<file path="config.mk">
export PLATFORM = asap7
export DESIGN_NAME = mem_access_stage
export DESIGN_NICKNAME = d
export VERILOG_FILES = /design/src/rtl/mem_access_stage.sv
export SDC_FILE = /design/constraint.sdc
export NUM_CORES = 1
export LEC_CHECK = 0
export CAP_MARGIN = 20
export CORE_ASPECT_RATIO = 0.6
export CORE_MARGIN = 1
export CORE_UTILIZATION = 50
export CORNER = BC
export DETAILED_ROUTE_END_ITERATION = 16
export DONT_BUFFER_PORTS = 1
export PLACE_DENSITY = 0.65
export SYNTH_ARGS = -nofsm -noshare
export SYNTH_HDL_FRONTEND = slang
export SYNTH_SLANG_ARGS = --single-unit
export TNS_END_PERCENT = 100
</file>
<file path="constraint.sdc">
# times in ps, capacitances in fF
create_clock -name clk -period 210 [get_ports clk]
set_input_delay 31.5 -clock clk [delete_from_list [all_inputs] [get_ports clk]]
set_output_delay 31.5 -clock clk [all_outputs]
set_load 2 [all_outputs]
</file>
<file path="src/rtl/mem_access_stage.sv">
// MEM stage of the 5-stage MIPS pipeline: req/ack data-memory port, lane steering, load extension, stall.
// Optional misaligned-access trap enabled by defining MISALIGN_TRAP_EN.
module mem_access_stage #(
    parameter int MAX_WAIT = 255,
    parameter int WAIT_W   = 8
) (
    input  logic        clk,
    input  logic        reset,
    input  logic [31:0] ex_mem_instr,
    input  logic [31:0] ex_mem_alu_result,
    input  logic [31:0] ex_mem_alu_in_out,
    input  logic        ex_mem_mem_read,
    input  logic        ex_mem_mem_write,
    output logic        dmem_req,
    output logic        dmem_we,
    output logic [31:0] dmem_addr,
    output logic [3:0]  dmem_be,
    output logic [31:0] dmem_wdata,
    input  logic        dmem_ack,
    input  logic [31:0] dmem_rdata,
    output logic [31:0] mem_read_data,
    output logic        mem_stall,
    output logic        dmem_timeout,
    output logic        misalign_exc
);

    typedef enum logic [1:0] {IDLE, ACCESS, DONE} state_t;

    localparam logic [1:0] SZ_BYTE = 2'd0;
    localparam logic [1:0] SZ_HALF = 2'd1;
    localparam logic [1:0] SZ_WORD = 2'd2;

    localparam logic [WAIT_W-1:0] LAST_WAIT = WAIT_W'(MAX_WAIT - 1);

    state_t            state;
    logic [WAIT_W-1:0] wait_cnt;
    logic [1:0]        off_q;
    logic [1:0]        size_q;
    logic              unsigned_q;

    logic [5:0]  opcode;
    logic [1:0]  size;
    logic        is_unsigned;
    logic [1:0]  off;
    logic [3:0]  be_next;
    logic [31:0] wdata_next;
    logic        access_req;
    logic        misaligned;
    logic [7:0]  byte_sel;
    logic [15:0] half_sel;
    logic [31:0] load_value;

    logic unused_instr_bits;
    assign unused_instr_bits = ^ex_mem_instr[25:0];

    // Decode size/sign from the opcode and steer the store data onto byte lanes.
    always_comb begin
        opcode      = ex_mem_instr[31:26];
        off         = ex_mem_alu_result[1:0];
        access_req  = ex_mem_mem_read | ex_mem_mem_write;
        size        = SZ_WORD;
        is_unsigned = (opcode == 6'b100100) || (opcode == 6'b100101);
        case (opcode)
            6'b100000, 6'b100100, 6'b101000: size = SZ_BYTE;
            6'b100001, 6'b100101, 6'b101001: size = SZ_HALF;
            default:                         size = SZ_WORD;
        endcase
        case (size)
            SZ_BYTE: begin
                be_next    = 4'b0001 << off;
                wdata_next = {4{ex_mem_alu_in_out[7:0]}};
            end
            SZ_HALF: begin
                be_next    = off[1] ? 4'b1100 : 4'b0011;
                wdata_next = {2{ex_mem_alu_in_out[15:0]}};
            end
            default: begin
                be_next    = 4'b1111;
                wdata_next = ex_mem_alu_in_out;
            end
        endcase
`ifdef MISALIGN_TRAP_EN
        misaligned = ((size == SZ_HALF) && off[0]) || ((size == SZ_WORD) && (off != 2'b00));
`else
        misaligned = 1'b0;
`endif
    end

    // Extract and extend the returned lane using the size/offset captured at issue.
    always_comb begin
        byte_sel = dmem_rdata[{off_q, 3'b000} +: 8];
        half_sel = off_q[1] ? dmem_rdata[31:16] : dmem_rdata[15:0];
        case (size_q)
            SZ_BYTE: load_value = unsigned_q ? {24'b0, byte_sel} : {{24{byte_sel[7]}}, byte_sel};
            SZ_HALF: load_value = unsigned_q ? {16'b0, half_sel} : {{16{half_sel[15]}}, half_sel};
            default: load_value = dmem_rdata;
        endcase
    end

    assign mem_stall = ((state == IDLE) && access_req && !misaligned) || (state == ACCESS);

`ifdef MISALIGN_TRAP_EN
    assign misalign_exc = (state == IDLE) && access_req && misaligned;
`else
    assign misalign_exc = 1'b0;
`endif

    // DONE always separates accesses so the still-held EX/MEM instruction is never re-issued.
    always_ff @(posedge clk) begin
        if (!reset) begin
            state         <= IDLE;
            wait_cnt      <= '0;
            off_q         <= 2'b00;
            size_q        <= SZ_WORD;
            unsigned_q    <= 1'b0;
            dmem_req      <= 1'b0;
            dmem_we       <= 1'b0;
            dmem_addr     <= 32'b0;
            dmem_be       <= 4'b0;
            dmem_wdata    <= 32'b0;
            mem_read_data <= 32'b0;
            dmem_timeout  <= 1'b0;
        end else begin
            dmem_timeout <= 1'b0;
            case (state)
                IDLE: begin
                    if (access_req) begin
                        if (misaligned) begin
                            state <= DONE;
                        end else begin
                            dmem_req   <= 1'b1;
                            dmem_we    <= ex_mem_mem_write;
                            dmem_addr  <= {ex_mem_alu_result[31:2], 2'b00};
                            dmem_be    <= be_next;
                            dmem_wdata <= wdata_next;
                            off_q      <= off;
                            size_q     <= size;
                            unsigned_q <= is_unsigned;
                            wait_cnt   <= '0;
                            state      <= ACCESS;
                        end
                    end
                end
                ACCESS: begin
                    wait_cnt <= wait_cnt + 1'b1;
                    if (dmem_ack) begin
                        dmem_req <= 1'b0;
                        if (!dmem_we) begin
                            mem_read_data <= load_value;
                        end
                        state <= DONE;
                    end else if (wait_cnt == LAST_WAIT) begin
                        dmem_req     <= 1'b0;
                        dmem_timeout <= 1'b1;
                        state        <= DONE;
                    end
                end
                DONE: begin
                    state <= IDLE;
                end
                default: begin
                    state <= IDLE;
                end
            endcase
        end
    end

endmodule
</file>
Word-level counts from Yosys, hierarchy flattened
Cells that the tools add are included. Widths: inputs -> output; s select.

Register bits: 116. Logic and storage cells: 65. Bits of input ports: 133.

$add $sub $neg: 1. Reduce and logical (&&, ||, !) cells: 15. Eq/ne operators: 12. Muxes and demuxes: 19. Bitwise gates (word level): 4. Shift-type cells: 2.

Operators by type and width (count): $pmux 32 s2 (2); $mux 32 (2); $eq 6x6->1 const B (6); $shiftx 32x6->8 (1); $mux 16 (1); $pmux 8 s2 (1); $reduce_or 3->1 (3); $add 8x1->8 const B (1); $eq 8x8->1 const B (1); $mux 8 (1); $pmux 2 s2 (2); $pmux 4 s2 (1); $eq 2x1->1 const B (3); $logic_not 2->1 (3); $mux 2 (3); $reduce_and 2->1 (3); $reduce_and 3->1 (2); $mux 1 (4); $mux 4 (1); $shl 1x2->4 const A (1); $ne 3x2->1 const B (1); $not 1->1 (3); $logic_or 1x1->1 (2); $ne 2x2->1 const B (1); other kinds (4) (4).

Longest topological paths before layout
Gate-level depths: netlist of run 1.

Word-level depth: 5. Gate-level depth with buffers: 7. Depth with buffers taken out: 4.

Least setup slack after synthesis of run 1
Ideal clock, no wire load.

Kind: reg-to-reg. Start point: register off_q[1]. End point: register mem_read_data[22]. Path slack: 20.5 ps. Stages on the path, launching flop included: 7. Data required time: 199.9 ps. Library setup time: 10.1 ps. Data arrival time: 179.4 ps. Cell sequence: DFFHQNx1 INVx1 BUFx2 AO21x1 AO32x1 BUFx2 OA211x2.

Word-level cells in the longest chain between the ends: 3. Elaborated cells between the ends (all ways): 5. Classes of those cells: 1 x shift; 4 x mux.

RTL lines: start: declaration (RTL line 37) `logic [1:0] off_q;`; start signal: assignment (RTL line 113) `off_q <= 2'b00;`; start signal: assignment (RTL line 136) `off_q <= off;`; $shiftx 32x6->8 or $mux 16 (tied branches) (RTL line 91, 92); $mux 32 (on tied branches) (RTL line 94, 95); $pmux 32 s2 * (RTL line 93) `case (size_q)`; end signal: assignment (RTL line 149) `mem_read_data <= load_value;`; end: declaration (RTL line 21) `output logic [31:0] mem_read_data,`.

Every way passes the cells marked *; elsewhere a longest branch is shown, timed or not. A chain may end at the register's enable or synchronous reset.

Worst setup path in the final report of run 1
Start point: register state[1]. End point: register mem_read_data[30].

Word-level cells in the longest chain between the ends: 2.

RTL lines: start: declaration (RTL line 35) `state_t state;`; start signal: assignment (RTL line 111) `state <= IDLE;`; start signal: assignment (RTL line 129) `state <= DONE;`; start signal: assignment (RTL line 140) `state <= ACCESS;`; $eq 2x1->1 (RTL line 125) `case (state)`; $reduce_and 3->1 (no source line).

No other way between the ends.

==> flow_summary_export.csv, run 1 <==
group,metric,value,unit
grt,gr-usage-m2,26.91,%
sta,hold_violations,0,
pwr,p_sw,0.0007604,W
grt,grt.overflow.total,0,
sta,setup_slack,-2.937,ps
sta,period_needed,212.9,ps
grt,grt_max_degree,96,
critical_path,crit_fanout,43,
synth,synthSimpleGateAreaFrac,21.64,%
synth,synth_compound_area_share,28.30,%
synth,yosys-top-cells-area,"DFFHQNx1, OA211x2, OA21x2, INVx1, OR2x2",
floorplanning,core_area,171.5,sq um
grt,first_global_vias,6789,
pwr,seq_power_share,34.9,%
synth,postSynth.asyncResetShare,0,%
cells_and_area,area_delta_synth_final,25.54,%
critical_path,critPathKind,"reg2reg",
route,route.vias.total,7860,
sta,max_freq,4696,MHz
synth,synth-xor-area-share,0,%
cells_and_area,final_cell_count_no_fill,1044,
pwr,p_comb_share,23.5,%
synth,syn-cell-area,88.88,sq um
place,dp_cells,786,
place,gp_congestion,0.5958,
pwr,pwr-share-clk,41.7,%
grt,m4_usage,6.477,%
pwr,switching_share,26.92,%
sta,final-max-slew-violation-count,0,
cells_and_area,antenna_cells,0,
sta,skew,4.591,ps
synth,synth_fa_ha_area_share,0,%
synth,yosysTopAreaCell,"DFFHQNx1",
clocking,cts_root_buffer,"BUFx4",
critical_path,arrival,269,ps
route,drt_iter0_drc,278,
sta,worst_pin_slew,232.7,ps
floorplanning,die_x,19.21,microns
cells_and_area,final_nets,1090,
place,portBuffers,0,
grt,grtUsagem3,19.89,%
synth,synth.distinct_cells,33,
cells_and_area,drive_gt1_share,51.75,%
pwr,internal-power,0.002064,W
job,max_cap_viol_count,0,
critical_path,required,266,ps
grt,busiest_layer,"M2",
pwr,irDropWorstVdd,7257,uV
floorplanning,start_util,51.81,%
sta,slew_headroom,27.27,%
clocking,cts_tree,"done",
floorplanning,row_count,37,
clocking,cts_sinks,116,
run_status,status,"finished, violations left",
floorplanning,io_pins,238,
grt,grt_use_total,11.69,%
sta,period_share,101.4,%
sta,setup_viol,1,
clocking,insertion_delay,62,ps
synth,synth_comb_area_leader,"compound AO/OA/AOI/OAI gates",
floorplanning,dieHeight,12.33,microns
place,dpl.hpwl,1500,microns
clocking,cts_buffer_depth,2,
grt,grt_pass1_wl,3495,microns
hold_path,hp-class,"in2reg",
clocking,htreeDepth,4,
pwr,p_leak,73.96,nW
critical_path,worstSetupEndpointType,"flop",
route,drc,0,
cells_and_area,fillCellCount,853,
route,ant_nets,0,
critical_path,worstSetupStartpointType,"flop",
clocking,clk_pin_slew,11,ps
synth,synthCells,749,
route,wl_per_cell,2.327,microns
route,firstDrtPassIters,4,
pwr,power.density,25310,nW/um^2
clocking,cts_buffers,17,
route,vias_per_cell,7.529,
route,wl,2429,microns
synth,syn_area_per_cell,0.1187,sq um
cells_and_area,final_core_util,65.04,%
synth,synth_top_area_share,38.06,%
run_status,failed_checks,"negative setup slack",
synth,ys_warn_count,1,
synth,ys_ff_latch,116,
synth,yosysMostFrequentCell,"INVx1",
floorplanning,dieArea,236.8,sq um
synth,synthTopCellsByCount,"INVx1, DFFHQNx1, OA211x2",
synth,synth_top_flop_cell,"DFFHQNx1",
synth,synth.yosys.seq_area_share,38.06,%
repair_timing:
item                                   in CTS  in global routing
hold buffers                              165                 58
endpoints found under the hold margin     115                 42
gates resized for setup                     0                  0
setup buffers                               4                  0
setup endpoints to repair                   1                  0
logic make-up (layout without fill, tap and decap cells):
group	count (synthesis)	count (layout)
and+or+nand+nor	213	213
DFF	116	116
AOI/OAI and AO/OA	221	221
other	1	3
buffers and inverters	198	417
registers in the layout, indices dropped and copies added, names as in the netlist:
register	count
size_q	2
wait_cnt	8
dmem_timeout	1
dmem_wdata	32
dmem_we	1
dmem_req	1
dmem_be	4
off_q	2
mem_read_data	32
state	2
unsigned_q	1
dmem_addr	30
power groups by stage:
stage	clock network (W)	logic, W	registers [W]
after floorplan	0	0.000486	0.00101
after global placement	0	0.000503	0.00101
after detailed placement	0	0.000507	0.00101
after CTS	0.00118	0.000630	0.000984
after global routing	0.00121	0.000690	0.000987
final	0.00118	0.000663	0.000985
metrics by stage:
stage	hold slack (ps)	worst slack [ps]	TNS, ps	instance area, sq um	power, W
after floorplan	36.42	20.50	0	88.97	0.001492
after global placement	38.45	22.40	0	88.79	0.001511
after detailed placement	38.09	19.82	0	88.79	0.001516
after CTS	-10.00	11.68	0	107.4	0.002797
after global routing	-0.03220	-0.05651	-0.05651	111.6	0.002890
final	2.730	-2.937	-2.937	111.6	0.002825
cells in the final DEF (no fill, tap or decap), drive strengths merged, types with 2 or more instances in the layout:
cell	n
DFFHQN	116
INV	146
AO21	54
NOR2	5
OR4	8
TIELO	3
NAND2	19
OAI21	8
AOI221	10
AND3	36
AOI21	3
AND4	19
OR2	57
AO32	2
BUF	271
AO222	7
OA21	62
OR3	42
AND2	23
OA211	63
OA222	7
layer usage:
layer	routed length, microns	part of all wire [%]
M2	851	35
M3	999	41
M4	426	18
M5	151	6.2
M6	0	0
M7	0	0
final timing paths:
check,startpoint,to,slack [ps],cells after the start
setup / recovery,state[1],mem_read_data[30],-3,8
hold / removal,ex_mem_alu_result[24],dmem_addr[24],3,3
setup reg to reg,state[1],mem_read_data[30],-3,8
hold reg to reg,mem_read_data[12],mem_read_data[12],43,1
worst max-delay path, stage by stage, from the launching register on:
cell and delay (ps):
DFFHQNx1 38, BUFx3 17, INVx2 6, OR4x1 30, BUFx6f 20, AO21x1 25
BUFx2 13, OA211x2 21, BUFx2 14
area by class of cell:
type / count / area [sq um] / area share, %
Multi-Input combinational cell: 434 / 44.38 / 39.78
Tie cell: 3 / 0.1312 / 0.1176
Clock inverter: 9 / 0.8894 / 0.7971
Timing Repair Buffer: 248 / 18.79 / 16.84
Sequential cell: 116 / 33.83 / 30.31
Tap cell: 74 / 2.158 / 1.934
Inverter: 137 / 6.022 / 5.397
Clock buffer: 23 / 5.380 / 4.822
No activity file was read; power rests on OpenSTA's default activity.
==> inputs of run 2 (changes only) <==
BUFFER_PORTS_ARGS = -buffer_cell BUFx3_ASAP7_75t_R   (was default)
CORE_ASPECT_RATIO = 2   (was 0.6)
DONT_BUFFER_PORTS = default   (was 1)
PLACE_DENSITY = 0.77   (was 0.65)
==> flow_summary_export.csv, run 2 (same netlist as run 1, synthesis figures left out) <==
group,metric,value,unit
critical_path,worstSetupEndpointType,"output port",
clocking,cts_root_buffer,"BUFx4",
sta,worst_pin_slew,91.32,ps
critical_path,required,179,ps
clocking,cts_sinks,116,
floorplanning,core_area,175.0,sq um
grt,grt.overflow.total,0,
floorplanning,dieArea,238.3,sq um
route,drc,0,
sta,tns,0,ps
pwr,power.density,23270,nW/um^2
clocking,clk_pin_slew,12,ps
hold_path,hp-class,"in2reg",
floorplanning,die_x,11.43,microns
sta,period_needed,201.8,ps
cells_and_area,final_nets,1184,
sta,hold_violations,0,
place,dpl.hpwl,1665,microns
critical_path,path_cells,"OA211x2 -> AOI21x1 -> INVx1 -> BUFx3",
pwr,power,0.002866,W
job,max_cap_viol_count,0,
pwr,p_leak,82.28,nW
cells_and_area,antenna_cells,0,
cells_and_area,drive_gt1_share,56.02,%
route,route.vias.total,7852,
route,wl,2341,microns
cells_and_area,regArea,33.83,sq um
run_status,status,"finished clean",
sta,setup_viol,0,
floorplanning,row_count,69,
clocking,insertion_delay,61,ps
sta,setup_slack,8.248,ps
floorplanning,io_pins,238,
grt,grt_pass1_wl,3549,microns
clocking,htreeDepth,4,
cells_and_area,layout_common_cells,"BUFx3, INVx1, DFFHQNx1",
critical_path,worstSetupStartpointType,"flop",
cells_and_area,fillCellCount,919,
grt,grt_use_total,11.51,%
cells_and_area,area_delta_synth_final,38.53,%
critical_path,critPathKind,"reg2out",
route,vias_per_cell,6.532,
place,gp_congestion,0.5585,
critical_path,crit_family,"compound AO/OA/AOI/OAI gates",
critical_path,crit_fanout,4,
floorplanning,dieHeight,20.85,microns
pwr,irDropWorstVdd,7643,uV
clocking,cts.repair.resized,0,
sta,hold-worst-slack,1.789,ps
route,firstDrtPassIters,4,
sta,max_freq,4957,MHz
critical_path,crit_slowest_cell,"DFFHQNx1",
route,drt_iter0_drc,182,
sta,final-max-slew-violation-count,0,
sta,slew_headroom,71.46,%
grt,grt_max_degree,48,
cells_and_area,layout_commonest_cell,"BUFx3",
critical_path,arrival,170,ps
clocking,cts_tree,"done",
sta,skew,3.382,ps
sta,rsz0062_at_grt,"no",
floorplanning,start_util,50.77,%
route,wl_per_cell,1.948,microns
cells_and_area,multiInputGateArea,44.38,sq um
cells_and_area,reg_top3,"dmem_wdata x32, mem_read_data x32, dmem_addr x30",
place,post-place-ws,27.46,ps
critical_path,worst-path-buf-inv,2,
grt,first_global_vias,7397,
place,portBuffers,208,
route,ant_nets,0,
sta,period_share,96.07,%
critical_path,max_stage_delay,43,ps
clocking,cts_buffer_depth,2,
clocking,cts_buffers,17,
-- run 2: final cells by class --
| cell class | instances | area share, % |
|---|---|---|
| Multi-Input combinational cell | 434 | 36.05 |
| Sequential cell | 116 | 27.47 |
| Clock inverter | 3 | 0.2013 |
| Clock buffer | 29 | 4.594 |
| Timing Repair Buffer | 342 | 23.42 |
| Tie cell | 3 | 0.1066 |
| Tap cell | 138 | 3.268 |
| Inverter | 137 | 4.890 |
-- run 2: power breakdown --
group / internal (W) / switching, W / leakage, nW
combinational: 0.000422 / 0.000344 / 58.1
clock: 0.000752 / 0.000362 / 5.52
sequential: 0.000955 / 0.0000307 / 18.7
total: 0.00213 / 0.000736 / 82.3
-- run 2: routing by layer --
metal  vias to the layer above  global-route usage, %  routed length [microns]
M6                           0                      0                        0
M4                         139                  4.563                      205
M2                        4092                  20.26                      720
M3                         463                  25.73                     1265
M5                           0                  5.260                      149
M7                           -                      0                        0
M1                        3158                      -                        -
-- run 2: worst paths after layout --
check                    start           endpoint  slack, ps  cells past startpoint
max reg2reg           state[1]  mem_read_data[30]         19                      6
max                   state[0]          mem_stall          8                      4
min reg2reg  mem_read_data[11]  mem_read_data[11]         43                      1
min              dmem_rdata[8]   mem_read_data[8]          2                      4
-- run 2: metrics by stage --
stage	util [%]	instances	cell area (sq um)
final	70.34	1202	123.1
after global routing	70.34	1202	123.1
after CTS	69.25	1176	121.2
after detailed placement	62.35	1060	109.1
after global placement	62.35	1060	109.1
after floorplan	-	751	88.97
-- run 2: repair_timing --
action                                  4_1_cts  5_1_grt
endpoints found under the hold margin        73       25
endpoints found under the setup margin        1        1
pin swaps                                     1        1
hold buffers                                 81       25
setup buffers                                 3        1
-- run 2: tightest hold or removal path: stages --
cell and delay [ps]:
BUFx3 10, INVx1 5, OA222x2 17, AOI221x1 10
==> inputs of run 3 (changes only) <==
CORE_UTILIZATION = 52   (was 50)
PLACE_DENSITY = 0.79   (was 0.77)
==> flow_summary_export.csv, run 3 (same netlist as run 1, synthesis figures left out) <==
group,metric,value,unit
run_status,status,"finished clean",
route,vias_per_cell,6.631,
cells_and_area,reg_top3,"dmem_wdata x32, mem_read_data x32, dmem_addr x30",
sta,hold-worst-slack,2.478,ps
hold_path,worstHoldPathCells,4,
sta,final-max-slew-violation-count,0,
hold_path,hold_path_end,"mem_read_data[14]",
hold_path,hp-class,"in2reg",
grt,grt_pass1_wl,3551,microns
cells_and_area,drive_gt1_share,55.81,%
place,gp_congestion,0.5538,
cells_and_area,antenna_cells,0,
cells_and_area,final_area,124.2,sq um
clocking,insertion_delay,64,ps
sta,rsz0062_at_grt,"yes",
floorplanning,start_util,52.73,%
sta,worst_pin_slew,94.78,ps
clocking,cts.repair.resized,0,
critical_path,required,179,ps
sta,slew_headroom,70.38,%
grt,first_global_vias,7502,
floorplanning,io_pins,238,
grt,grt_use_total,11.93,%
job,max_cap_viol_count,0,
cells_and_area,layout_common_cells,"BUFx3, INVx1, DFFHQNx1",
hold_path,worstHoldStart,"dmem_rdata[14]",
floorplanning,row_count,68,
clocking,cts_buffers,17,
sta,tns,0,ps
floorplanning,core_area,168.5,sq um
sta,period_needed,207.2,ps
sta,setup_viol,0,
sta,hold_violations,0,
critical_path,arrival,176,ps
sta,skew,6.388,ps
sta,period_share,98.67,%
floorplanning,dieHeight,20.49,microns
critical_path,crit_fanout,5,
critical_path,worstSetupStartpointType,"flop",
route,firstDrtPassIters,4,
critical_path,reg2reg_to,"unsigned_q",
route,wl_per_cell,1.884,microns
cells_and_area,area_delta_synth_final,39.75,%
grt,grt_max_degree,50,
route,drc,0,
clocking,htreeDepth,4,
place,portBuffers,208,
cells_and_area,final_nets,1179,
place,dpl.hpwl,1542,microns
sta,max_freq,4826,MHz
floorplanning,dieArea,230.4,sq um
pwr,irDropWorstVdd,9887,uV
clocking,cts_buffer_depth,2,
route,ant_nets,0,
critical_path,timing.rr.start,"state[0]",
grt,grt.overflow.total,0,
critical_path,worstSetupEndpointType,"output port",
place,post_dp_cell_area,109.1,sq um
route,route.vias.total,7924,
cells_and_area,final_core_util,73.69,%
cells_and_area,layout_commonest_cell,"BUFx3",
floorplanning,die_x,11.24,microns
critical_path,startpoint,"state[0]",
route,wl,2251,microns
clocking,cts_root_buffer,"BUFx4",
clocking,cts_tree,"done",
clocking,clk_pin_slew,12,ps
pwr,power.density,24740,nW/um^2
pwr,p_leak,83.29,nW
clocking,cts_sinks,116,
critical_path,rrSetupSlack,16,ps
route,drt_iter0_drc,197,
critical_path,rr_worst_depth,6,
critical_path,critPathKind,"reg2out",
## run 3: cell type report
type	count	area, sq um
Timing Repair Buffer	337	28.36
Clock inverter	7	1.064
Fill cell	830	44.34
Inverter	137	6.022
Clock buffer	25	6.459
Sequential cell	116	33.83
Tie cell	3	0.1312
Multi-Input combinational cell	434	44.38
Tap cell	136	3.966
## run 3: stage by stage
step                power, W  worst slack (ps)  cells
global route        0.003137            -4.051   1195
finish              0.003073             2.793   1195
CTS                 0.003076           -0.5824   1193
global placement    0.001712             24.46   1059
detailed placement  0.001717             22.37   1059
floorplan           0.001492             20.50    751
## run 3: worst max path at each step
| stage | slack (ps) | to |
|---|---|---|
| 4_1_cts | -0.6 | mem_stall |
| 3_3_place_gp | 24 | mem_read_data[31] |
| 2_1_floorplan | 21 | mem_read_data[22] |
| 5_1_grt | -4 | mem_stall |
| 6_report | 3 | mem_stall |
| 3_5_place_dp | 22 | mem_read_data[17] |
## run 3: layer usage
layer  vias up  wire length [microns]  GRT usage (%)  share of wire [%]
M5           0                    119          4.623                5.3
M4         119                    243          4.116                 11
M3         533                   1098          24.08                 49
M2        4124                    789          25.44                 35
M6           0                      0              0                  0
M7           -                      0              0                  0
M1        3148                      -              -                  -
## run 3: what timing repair did
action / in CTS / in global routing
endpoints found under the setup margin: 1 / 1
hold buffers: 99 / 2
setup buffers: 3 / 0
hold endpoints to repair: 70 / 2
pin swaps: 1 / 1
## run 3: power by group
group / total (W) / internal (W) / switching (W) / leakage, nW
Sequential: 0.000985 / 0.000954 / 0.0000308 / 18.7
Clock: 0.00133 / 0.000915 / 0.000413 / 6.90
Combinational: 0.000760 / 0.000418 / 0.000342 / 57.7
Total: 0.00307 / 0.00229 / 0.000785 / 83.3
## run 3: worst max-delay path: stages (launching register included)
cell      delay [ps]
DFFHQNx1          45
OA211x2           34
AOI21x1           12
INVx1              7
BUFx3             14
